<file path="config.mk">
export PLATFORM = ihp-sg13g2
export DESIGN_NAME = dmem_arbiter
export DESIGN_NICKNAME = d
export VERILOG_FILES = /design/src/rtl/dmem_arbiter.sv
export SDC_FILE = /design/constraint.sdc
export NUM_CORES = 1
export LEC_CHECK = 0
export BUFFER_PORTS_ARGS = -buffer_cell sg13g2_buf_2
export CAP_MARGIN = 20
export CORE_MARGIN = 25
export CORE_UTILIZATION = 40
export DETAILED_ROUTE_END_ITERATION = 12
export PLACE_DENSITY_LB_ADDON = 0.15
export SLEW_MARGIN = 10
export SYNTH_ARGS = -nofsm -noshare
export SYNTH_HDL_FRONTEND = slang
export SYNTH_SLANG_ARGS = --single-unit
</file>
<file path="constraint.sdc">
create_clock -name clk -period 0.8 [get_ports clk]
set_input_delay 0.12 -clock clk [delete_from_list [all_inputs] [get_ports clk]]
set_output_delay 0.12 -clock clk [all_outputs]
set_load 0.01 [all_outputs]
</file>
<file path="src/rtl/dmem_arbiter.sv">
`timescale 1ns/1ps
`default_nettype none
// ============================================================================
// Module      : dmem_arbiter
// Description : Two-requester (CPU / loader) data-memory arbiter with a
//               round-robin pick, loader lock and registered memory strobes.
// Revision    : 1.0 - initial release
// ============================================================================
module dmem_arbiter #(
    parameter int ADDR_W = 14,
    parameter int DATA_W = 32
) (
    input  logic              clk,
    input  logic              rst,
    input  logic              ldr_mode,
    input  logic              cpu_req,
    input  logic              ldr_req,
    input  logic              cpu_we,
    input  logic              ldr_we,
    input  logic [ADDR_W-1:0] cpu_addr,
    input  logic [ADDR_W-1:0] ldr_addr,
    input  logic [DATA_W-1:0] cpu_wdata,
    input  logic [DATA_W-1:0] ldr_wdata,
    output logic              cpu_ack,
    output logic              ldr_ack,
    output logic [DATA_W-1:0] cpu_rdata,
    output logic [DATA_W-1:0] ldr_rdata,
    output logic              mem_en,
    output logic              mem_we,
    output logic [ADDR_W-1:0] mem_addr,
    output logic [DATA_W-1:0] mem_wdata,
    input  logic [DATA_W-1:0] mem_rdata
);

    typedef enum logic [1:0] {
        S_IDLE   = 2'd0,
        S_ACCESS = 2'd1,
        S_RDATA  = 2'd2,
        S_DONE   = 2'd3
    } state_t;

    state_t r_state;
    logic   r_we;
    logic   r_gnt;   // granted requester: 0 = CPU, 1 = loader
    logic   r_last;  // last granted requester, same encoding

    logic w_cpu_elig;
    logic w_ldr_elig;
    logic w_pick_ldr;
    logic w_sel_we;

    assign w_cpu_elig = cpu_req & ~ldr_mode;
    assign w_ldr_elig = ldr_req;
    // Loader wins when it is the only candidate or when the CPU went last.
    assign w_pick_ldr = w_ldr_elig & (~w_cpu_elig | ~r_last);
    assign w_sel_we   = w_pick_ldr ? ldr_we : cpu_we;

    always_ff @(posedge clk) begin
        if (rst) begin
            r_state   <= S_IDLE;
            r_we      <= 1'b0;
            r_gnt     <= 1'b0;
            r_last    <= 1'b1;
            mem_en    <= 1'b0;
            mem_we    <= 1'b0;
            mem_addr  <= '0;
            mem_wdata <= '0;
            cpu_ack   <= 1'b0;
            ldr_ack   <= 1'b0;
            cpu_rdata <= '0;
            ldr_rdata <= '0;
        end else begin
            mem_en  <= 1'b0;
            mem_we  <= 1'b0;
            cpu_ack <= 1'b0;
            ldr_ack <= 1'b0;
            case (r_state)
                S_IDLE: begin
                    if (w_cpu_elig || w_ldr_elig) begin
                        r_we      <= w_sel_we;
                        r_gnt     <= w_pick_ldr;
                        r_last    <= w_pick_ldr;
                        mem_addr  <= w_pick_ldr ? ldr_addr  : cpu_addr;
                        mem_wdata <= w_pick_ldr ? ldr_wdata : cpu_wdata;
                        mem_en    <= 1'b1;
                        mem_we    <= w_sel_we;
                        r_state   <= S_ACCESS;
                    end
                end
                S_ACCESS: begin
                    if (r_we) begin
                        cpu_ack <= ~r_gnt;
                        ldr_ack <= r_gnt;
                        r_state <= S_DONE;
                    end else begin
                        r_state <= S_RDATA;
                    end
                end
                S_RDATA: begin
                    if (r_gnt) begin
                        ldr_rdata <= mem_rdata;
                    end else begin
                        cpu_rdata <= mem_rdata;
                    end
                    cpu_ack <= ~r_gnt;
                    ldr_ack <= r_gnt;
                    r_state <= S_DONE;
                end
                S_DONE: begin
                    r_state <= S_IDLE;
                end
                default: begin
                    r_state <= S_IDLE;
                end
            endcase
        end
    end

endmodule
`default_nettype wire
</file>
# == Word level (Yosys, flattened, before mapping) ==
# Cells that the tools add are included.
# classes
reduce_logical,7
magnitude_cmp,0
shift,0
n_eq_ne,4
muxes,11
multipliers,0
div_mod_pow,0
bitwise_logic,9
addsub,0
# op_table
op,n
two-way mux 32 bit,1
two-way mux 14 bit,1
one-hot mux 2 bit (4 select lines),1
inverter 1 bit,6
AND reduction 2 bit,3
two-way mux 1 bit,5
"equality test 2 bit, second input constant",2
one-hot mux 1 bit (2 select lines),2
OR reduction 3 bit,1
bitwise AND 1 bit,2
"equality test 2 x 1 -> 1 bit, second input constant",1
zero test 2 bit,1
two-way mux 2 bit,1
"inequality test 2 bit, second input constant",1
OR reduction 2 bit,1
logical OR 1 bit,1
bitwise OR 1 bit,1
# totals
ff_bits,119
in_bits,131
ramBits,0
mem_count,0
out_inout_bits,114
latchBits,0
rom_bits,0

# == Depth between registers and ports, before layout ==
# Gate-level depths: netlist of run 1.
# logic_depth
ltp_word,6
ltp_mapped,6
mapped_depth_nobuf,4

# == Worst setup path before layout of run 1 ==
# No wires, ideal clock.
# synth_timing
path_type,reg2reg
start,reg r_state[1]
end,reg ldr_rdata[22]
n_path_buf,2
slack_ps,-67
required_time_ps,674
path_stages_with_launch,7
t_arrival_ps,741
setup_time_ps,126
cell_sequence,dfrbpq_1 > nor2b_1 > and2_1 > buf_8 > buf_8 > nand2_1 > a21oi_1
# synth_via
elab_chain_len,2
# synth_rtl
element,line_no,source
from (decl),42,state_t r_state;
from (signal assigned),60,r_state <= S_IDLE;
from (signal assigned),87,r_state <= S_ACCESS;
from (signal assigned),94,r_state <= S_DONE;
equality test 2 bit,77,case (r_state)
AND reduction 2 bit (no source line),n/a,
to (signal assigned),101,ldr_rdata <= mem_rdata;
to (decl),27,"output logic [DATA_W-1:0] ldr_rdata,"
# Every way passes these cells.
# A chain may end at the register's enable or synchronous reset.

# == Worst setup path in the final report of run 1 ==
# layout_timing
start,reg r_last
end,reg mem_wdata[22]
# layout_via
elab_chain_len,4
# layout_rtl
element,line_no,source
from (decl),45,logic r_last;
from (signal assigned),82,r_last <= w_pick_ldr;
inverter 1 bit,55,assign w_pick_ldr = w_ldr_elig & (~w_cpu_elig | ~r_last);
bitwise OR 1 bit,55,
bitwise AND 1 bit,55,
two-way mux 32 bit,84,mem_wdata <= w_pick_ldr ? ldr_wdata : cpu_wdata;
to (signal assigned),84,
to (decl),31,"output logic [DATA_W-1:0] mem_wdata,"
# Every way passes these cells.

==> impl_metrics.csv, run 1 <==
group,metric,value,unit
sta,rsz0062_at_grt,"yes",
synth,synth.yosys.seq_area_share,0.530,
setup_path,path_buf_inv,4,
sta,finalCriticalPeriod,0.995,ns
setup_path,slowest_stage,"dfrbpq_1",
setup_path,cpPeakStageDelay,0.18,ns
final_layout,layout.cells.non_filler,1324,
placed_design,numPlacedInstances,1125,
drt,drt_pass1_iterations,4,
drt,drc,0,
sta,setup_violations,117,
sta,maxSlewViolCount,0,
sta,hold_slack,0.0161,ns
floorplan,dieArea,46600,um^2
final_layout,nNetsFinal,1448,
drt,route.metal3.wl,14.2,mm
floorplan,die_y,216,um
setup_path,r2r_setup_slack,-0.20,ns
sta,slew-limit-headroom,0.910,
placed_design,dp_slack,-0.349,ns
min_path,holdPathStages,5,
global_route,antenna_found_initial,0,
power,p_comb_frac,0.161,
synth,syn_area,11000,um^2
drt,ant_nets,0,
setup_path,rr_worst_depth,8,
global_route,grt_pass1_vias,6866,
floorplan,coreArea,26800,um^2
final_layout,area_growth,85.1,%
synth,ys_top_cells_by_area,"dfrbpq_1, a21oi_1, nand2_1",
floorplan,rows,43,
power,intPower,0.0166,W
power,p_clk_frac,0.405,
power,p_seq_frac,0.434,
sta,hold_viol_final,0,
synth,ys_top_cells_by_count,"nand2_1, dfrbpq_1, a21oi_1",
cts,clockBufferDepth,3,
drt,drt_wl_total,34.5,mm
placed_design,io_buffers,244,
min_path,hold_class,"in -> reg",
floorplan,io_pins,245,
synth,syn_inst,682,
power,netSwitchingFraction,0.188,
setup_path,required,1.02,ns
setup_path,r2r_end,"mem_wdata[22]",
synth,synth_top_area_frac,0.530,
drt,vias,6791,
power,p_sw,0.00384,W
setup_path,r2r_start,"r_last",
setup_path,crit_chain,"nand3b_1 > buf_4 > buf_16 > buf_16 > buf_8 > a21oi_2 > nor2_2 > a221oi_1",
flow_run,cap_viol_max_count,0,
final_layout,drive_gt1_frac,0.456,
power,total_power,0.0204,W
status,status,"finished, violations left",
drt,viasPerCell,5.13,
synth,synth-seq-cells,119,
final_layout,num_antenna_cells,0,
cts,cts_tree,"done",
cts,cts_root_buf,"buf_8",
setup_path,cp_common_cell,"buf_16",
placed_design,dp_hpwl,23.5,mm
floorplan,die_w,216,um
drt,dr_wl_metal4,1.19,mm
global_route,grt_max_degree,17,
power,p_leak,639,nW
setup_path,endpoint_kind,"register",
setup_path,crit_family,"buffers and inverters",
min_path,hp-start,"cpu_addr[1]",
synth,synth_top_cell_by_area,"dfrbpq_1",
drt,drt_iter0_markers,493,
synth,synth.distinct_cells,24,
drt,wl_metal2,19.1,mm
placed_design,place_congestion,0.570,
power,vdd_drop_max,0.0211,V
sta,worst_slew_pin_slew,0.225,ns
setup_path,cp-start-kind,"register",
synth,synth.most_common_cell,"nand2_1",
floorplan,taps,0,
floorplan,start_util,0.410,
setup_path,cp_data_arrival_time,1.22,ns
min_path,hold_end,"mem_addr[1]",
sta,finClkSkew,0.00935,ns
global_route,overflow,0,
global_route,track_usage,0.0911,
cts,h-tree-depth,5,
cts,path_clk_slew,0.02,ns
synth,synthFlopType,"dfrbpq_1",
drt,wl_per_cell,26.0,um
setup_path,cp_max_fo,8,
status,failed_checks,"fanout limit, setup timing",
setup_path,worstSetupPathType,"reg -> reg",
cts,cts_sinks,119,
sta,fin_ws,-0.195,ns
synth,synth_warnings,1,
sta,fin_crit_sh,1.24,
cts,clk_latency,0.37,ns
sta,maxClockFrequency,1.00,GHz
global_route,grt_pass1_wl,47.4,mm
power,power-per-cell-area,1000,nW/um^2
synth,avgSynthCellArea,16.1,um^2
cts,numCtsBuffers,49,
sta,drv_fanout,1,
[cell families after synthesis]
logic type / synth area share
AND/OR/NAND/NOR: 0.173
buffers and inverters: 0.137
flip-flops: 0.530
other: 0.000660
AO/OA/AOI/OAI: 0.160
[metrics by stage]
step                      TNS, ns  cell area [um^2]   util
final                      -14.66             20400  0.758
after detailed placement   -19.18             15000  0.557
after floorplan             -2.12             12200      -
after global placement     -14.44             14900  0.556
after CTS                  -12.64             19000  0.710
after global routing       -22.21             20400  0.758
[worst min-delay path, stage by stage]
cell	delay, ns
buf_2	0.06
inv_1	0.04
a21oi_2	0.03
nor2_2	0.04
a221oi_1	0.06
[cells in the final DEF (no fill, tap or decap), drive strengths merged]
master	Yosys	layout
or2	1	1
a221oi	47	47
buf	61	496
nor2	49	49
o21ai	2	2
nor3	1	1
nand3b	1	1
nand2b	3	3
tiehi	1	119
nand2	132	132
dlygate4sd3	0	80
a21oi	115	115
inv	93	102
nand3	47	47
nor2b	6	6
and2	3	3
dfrbpq	119	119
a22oi	1	1
[layout make-up]
class                   count  area, um^2
flip-flops and latches    119        5940
inverters                  93         506
clock buffers              49        1500
repair buffers            527        7150
fillers                  1076        6490
clock inverters             9        49.0
tie cells                 119         864
multi-input cells         408        4330
[routing by layer]
| layer | vias to the layer above | track usage | part of all wire |
|---|---|---|---|
| Metal5 | - | 0 | 0.000087 |
| Metal4 | 2 | 0.00480 | 0.035 |
| Metal3 | 152 | 0.141 | 0.41 |
| Metal2 | 3129 | 0.228 | 0.55 |
| Metal1 | 3508 | - | - |
[power groups by stage]
stage / Clock [W] / Sequential, W / Combinational (W)
CTS: 0.00832 / 0.00877 / 0.00277
global placement: 0 / 0.00882 / 0.00208
detailed placement: 0 / 0.00882 / 0.00209
finish: 0.00827 / 0.00887 / 0.00330
global route: 0.00862 / 0.00889 / 0.00354
floorplan: 0 / 0.00887 / 0.00113
[worst max-delay path by stage]
stage	start	to	slack, ns	cells past startpoint
4_1_cts	r_state[1]	mem_wdata[28]	-0.19	8
5_1_grt	r_last	mem_wdata[19]	-0.28	7
3_3_place_gp	cpu_req	mem_wdata[24]	-0.19	8
3_5_place_dp	cpu_req	r_gnt	-0.35	9
2_1_floorplan	r_state[0]	mem_addr[12]	-0.04	6
6_report	r_last	mem_wdata[22]	-0.20	8
[sequential cells by signal (all words and copies together), names as in the netlist]
register,count
cpu_rdata,32
r_last,1
r_gnt,1
mem_en,1
ldr_ack,1
mem_addr,14
r_state,2
cpu_ack,1
r_we,1
mem_we,1
ldr_rdata,32
mem_wdata,32
[timing repair]
action                                  4_1_cts  5_1_grt
endpoints found under the setup margin      139      212
cloned                                        0        0
endpoints found under the hold margin       111        0
hold buffers                                 80        0
resized for setup                           114      158
setup buffers                                37       30
pin swaps                                    60       62
(Power assumes the default switching activity.)
==> run 2, diff against run 1 <==
--- a/config.mk
+++ b/config.mk
@@ -10,7 +10,7 @@
 export CORE_MARGIN = 25
 export CORE_UTILIZATION = 40
 export DETAILED_ROUTE_END_ITERATION = 12
-export PLACE_DENSITY_LB_ADDON = 0.15
+export PLACE_DENSITY = 0.75
 export SLEW_MARGIN = 10
 export SYNTH_ARGS = -nofsm -noshare
 export SYNTH_HDL_FRONTEND = slang
==> impl_metrics.csv, run 2 (synthesis gave the netlist of run 1 again) <==
group,metric,value,unit
status,status,"finished, violations left",
status,failed_checks,"fanout limit, setup timing",
drt,viasPerCell,5.73,
setup_path,required,1.03,ns
sta,drv_fanout,1,
sta,finClkSkew,0.0108,ns
cts,numCtsBuffers,49,
cts,cts_sinks,119,
power,power-per-cell-area,986,nW/um^2
drt,wl_metal2,24.5,mm
drt,drc,0,
final_layout,nNetsFinal,1435,
sta,setup_violations,116,
cts,path_clk_slew,0.02,ns
drt,dr_wl_metal4,4.25,mm
global_route,grt_pass1_wl,52.9,mm
drt,route.metal3.wl,14.6,mm
final_layout,area_growth,93.2,%
flow_run,cap_viol_max_count,0,
drt,vias,7515,
sta,fin_ws,-0.242,ns
final_layout,final_cell_mix,"buf_2, buf_8, tiehi, a21oi_2",
final_layout,drive_gt1_frac,0.544,
global_route,use_metal4,0.0117,
power,vdd_drop_max,0.0136,V
global_route,metal2_usage,0.288,
setup_path,cp_data_arrival_time,1.27,ns
global_route,busiest_layer,"Metal2",
global_route,overflow,0,
drt,drt_pass1_iterations,4,
placed_design,place_congestion,0.560,
setup_path,cp-start-kind,"register",
cts,cts_root_buf,"buf_8",
final_layout,layout.cells.non_filler,1311,
placed_design,dp_hpwl,23.9,mm
drt,drt_iter0_markers,664,
setup_path,cp_max_fo,8,
placed_design,dp_slack,-0.284,ns
setup_path,worstSetupPathType,"reg -> reg",
floorplan,die_y,216,um
sta,worst_slew_pin_slew,0.277,ns
global_route,antenna_found_initial,0,
drt,ant_nets,0,
floorplan,dieArea,46600,um^2
placed_design,io_buffers,244,
cts,clk_latency,0.37,ns
min_path,hold_class,"in -> reg",
cts,h-tree-depth,5,
cts,cts_tree,"done",
floorplan,start_util,0.410,
floorplan,coreArea,26800,um^2
sta,finalCriticalPeriod,1.04,ns
drt,drt_wl_total,43.4,mm
sta,fin_crit_sh,1.30,
sta,rsz0062_at_grt,"yes",
sta,hold_viol_final,0,
final_layout,mostFrequentLayoutCell,"buf_2",
floorplan,rows,43,
final_layout,num_antenna_cells,0,
power,p_leak,637,nW
sta,slew-limit-headroom,0.889,
sta,maxClockFrequency,0.959,GHz
final_layout,top_regs,"cpu_rdata: 32 flops, ldr_rdata: 32 flops, mem_wdata: 32 flops",
final_layout,post-route-util,0.791,
global_route,grt.metal3_usage,0.132,
drt,wl_per_cell,33.1,um
cts,clockBufferDepth,3,
setup_path,endpoint_kind,"register",
global_route,track_usage,0.103,
floorplan,io_pins,245,
placed_design,numPlacedInstances,1110,
sta,maxSlewViolCount,0,
floorplan,die_w,216,um
floorplan,taps,0,
global_route,grt_max_degree,17,
global_route,grt_pass1_vias,6906,
sta,hold_slack,0.0274,ns
setup_path,r2r_setup_slack,-0.24,ns
[run 2: cell types whose count changed in the layout (fill, tap and decap cells not counted), sizes merged]
cell | previous run | this run
buf | 496 | 484
dlygate4sd3 | 80 | 79
[run 2: critical path, cell delays in order, from the launching register on]
cell      delay, ns
dfrbpq_2       0.19
buf_8          0.08
nor2b_2        0.07
buf_1          0.08
and2_2         0.13
buf_8          0.11
buf_16         0.09
nand2_2        0.06
a21oi_2        0.10
[run 2: path summary, 6_finish.rpt]
path,startpoint,end,cells after the start
setup / recovery,r_state[0],ldr_rdata[16],8
setup reg to reg,r_state[0],ldr_rdata[16],8
hold / removal,cpu_wdata[17],mem_wdata[17],5
hold reg to reg,mem_wdata[10],mem_wdata[10],2
[run 2: repair_timing]
| action | 4_1_cts | 5_1_grt |
|---|---|---|
| hold buffers | 79 | 0 |
| endpoints found under the setup margin | 122 | 217 |
| setup buffers | 23 | 51 |
| hold endpoints to repair | 112 | 0 |
| pin swaps | 95 | 80 |
| resized for setup | 191 | 213 |
[run 2: area by class of cell]
cell class | instances | area [um^2]
Inverter | 93 | 506
Clock buffer | 49 | 1500
Multi-Input combinational cell | 408 | 4660
Clock inverter | 9 | 49.0
Tie cell | 119 | 864
Timing Repair Buffer | 514 | 7680
Sequential cell | 119 | 5970
Fill cell | 886 | 5600
[run 2: power breakdown]
part	internal, W	switching (W)	total [W]
combinational	0.00204	0.00152	0.00356
clock	0.00595	0.00252	0.00848
sequential	0.00869	0.000205	0.00890
[run 2: per-stage QoR]
step	instance area [um^2]	total power, W	TNS, ns
floorplan	12200	0.0100	-2.12
global placement	15000	0.0109	-16.81
detailed placement	15000	0.0109	-19.47
CTS	19300	0.0200	-16.48
global route	21200	0.0215	-25.59
finish	21200	0.0209	-19.18
[run 2: per-layer routing]
| metal | vias up | part of all wire |
|---|---|---|
| Metal5 | - | 0 |
| Metal3 | 414 | 0.34 |
| Metal2 | 3621 | 0.56 |
| Metal1 | 3480 | - |
| Metal4 | 0 | 0.098 |
==> run 3, diff against run 2 <==
--- a/config.mk
+++ b/config.mk
@@ -6,11 +6,11 @@
 export NUM_CORES = 1
 export LEC_CHECK = 0
 export BUFFER_PORTS_ARGS = -buffer_cell sg13g2_buf_2
-export CAP_MARGIN = 20
 export CORE_MARGIN = 25
 export CORE_UTILIZATION = 40
 export DETAILED_ROUTE_END_ITERATION = 12
 export PLACE_DENSITY = 0.75
+export REMOVE_ABC_BUFFERS = 1
 export SLEW_MARGIN = 10
 export SYNTH_ARGS = -nofsm -noshare
 export SYNTH_HDL_FRONTEND = slang
==> impl_metrics.csv, run 3 (synthesis gave the netlist of run 1 again) <==
group,metric,value,unit
drt,drt_wl_total,42.5,mm
sta,setup_violations,119,
power,p_leak,655,nW
sta,hold_viol_final,0,
global_route,antenna_found_initial,0,
setup_path,cp-start-kind,"register",
setup_path,path_buf_inv,4,
final_layout,area_growth,89.4,%
cts,clk_latency,0.37,ns
sta,drv_fanout,1,
status,failed_checks,"fanout limit, setup timing",
final_layout,n_fill_cell,910,
final_layout,nNetsFinal,1436,
sta,finClkSkew,0.00926,ns
floorplan,dieArea,46600,um^2
setup_path,cp_data_arrival_time,1.38,ns
floorplan,die_w,216,um
final_layout,top_regs,"cpu_rdata: 32 flops, ldr_rdata: 32 flops, mem_wdata: 32 flops",
min_path,holdPathStages,5,
drt,wl_per_cell,32.4,um
setup_path,endpoint_kind,"register",
setup_path,worstSetupPathType,"reg -> reg",
sta,slew-limit-headroom,0.889,
drt,drc,0,
final_layout,drive_gt1_frac,0.502,
final_layout,final_cell_mix,"buf_2, buf_8, tiehi, inv_1, buf_1",
floorplan,rows,43,
setup_path,required,1.01,ns
sta,maxClockFrequency,0.857,GHz
power,power-per-cell-area,989,nW/um^2
sta,worst_slew_pin_slew,0.279,ns
placed_design,io_buffers,244,
setup_path,cp_max_fo,6,
setup_path,crit_chain,"nand3b_1 > buf_8 > buf_16 > buf_16 > buf_16 > a21oi_2 > nor2_1 > a221oi_1",
sta,fin_crit_sh,1.46,
global_route,grt_pass1_wl,52.8,mm
global_route,track_usage,0.102,
drt,ant_nets,0,
cts,clockBufferDepth,3,
cts,cts_sinks,119,
drt,drt_pass1_iterations,4,
sta,maxSlewViolCount,0,
floorplan,die_y,216,um
cts,numCtsBuffers,49,
global_route,grt_max_degree,17,
floorplan,io_pins,245,
sta,fin_ws,-0.367,ns
floorplan,coreArea,26800,um^2
placed_design,dp_slack,-0.488,ns
floorplan,taps,0,
cts,h-tree-depth,5,
drt,drt_iter0_markers,449,
placed_design,place_congestion,0.606,
flow_run,cap_viol_max_count,0,
floorplan,start_util,0.410,
drt,viasPerCell,5.69,
setup_path,cp.depth,8,
cts,cts_root_buf,"buf_8",
sta,finalCriticalPeriod,1.17,ns
placed_design,dp_hpwl,24.3,mm
power,vdd_drop_max,0.0178,V
setup_path,cp_common_cell,"buf_16",
drt,vias,7469,
sta,rsz0062_at_grt,"yes",
cts,path_clk_slew,0.02,ns
final_layout,mostFrequentLayoutCell,"buf_2",
min_path,hold_class,"in -> reg",
setup_path,cpPeakStageDelay,0.19,ns
setup_path,crit_family,"buffers and inverters",
setup_path,slowest_stage,"dfrbpq_1",
global_route,grt_pass1_vias,6997,
status,status,"finished, violations left",
global_route,overflow,0,
final_layout,final_area,20800,um^2
final_layout,num_antenna_cells,0,
setup_path,rr_worst_depth,8,
cts,cts_tree,"done",
placed_design,place_area,14900,um^2
## run 3: timing repair
item                                    in CTS  in global routing
resized for setup                          118                277
setup buffers                               13                 43
hold endpoints to repair                   112                  0
hold buffers                                79                  0
endpoints found under the setup margin     118                213
pin swaps                                   60                 66
## run 3: layout make-up
| cell class | instances | area (um^2) | area share |
|---|---|---|---|
| multi-input combinational | 408 | 4480 | 0.215 |
| sequential | 119 | 5970 | 0.287 |
| clock inverter | 9 | 49.0 | 0.00235 |
| inverter | 93 | 506 | 0.0243 |
| tie | 119 | 864 | 0.0415 |
| timing repair buffer | 515 | 7440 | 0.358 |
| clock buffer | 49 | 1500 | 0.0723 |
## run 3: tightest hold or removal path, delay by kind of cell
kind / cells / cell delay, ns
compound gates: 2 / 0.09
simple gates: 1 / 0.04
buf+inv: 2 / 0.10
## run 3: per-layer routing
| metal | GRT usage | vias up | wire length [um] |
|---|---|---|---|
| Metal5 | 0 | - | 0 |
| Metal3 | 0.164 | 375 | 18400 |
| Metal4 | 0.00355 | 0 | 2460 |
| Metal1 | - | 3487 | - |
| Metal2 | 0.252 | 3607 | 21700 |
## run 3: final timing paths
kind                            slack, ns          start             to
worst max-delay path                -0.37         r_last  mem_wdata[16]
worst min-delay path                 0.01  cpu_wdata[25]  mem_wdata[25]
worst max register to register      -0.37         r_last  mem_wdata[16]
worst min register to register       0.29  cpu_rdata[10]  cpu_rdata[10]
## run 3: report_power, final
part | internal [W] | switching, W | total [W]
logic | 0.00179 | 0.00145 | 0.00324
clock network | 0.00595 | 0.00251 | 0.00846
registers | 0.00869 | 0.000197 | 0.00889
## run 3: stage by stage
step           cells  setup TNS [ns]  utilization  hold slack (ns)  power [W]
2_1_floorplan    739         -125.00            -            0.173    0.00962
3_3_place_gp    1116          -19.35        0.553            0.284     0.0109
3_5_place_dp    1120          -25.51        0.554            0.289     0.0110
4_1_cts         1270          -18.67        0.697           0.0105     0.0198
5_1_grt         1312          -31.45        0.776         0.000794     0.0211
6_report        1312          -23.91        0.776           0.0122     0.0206
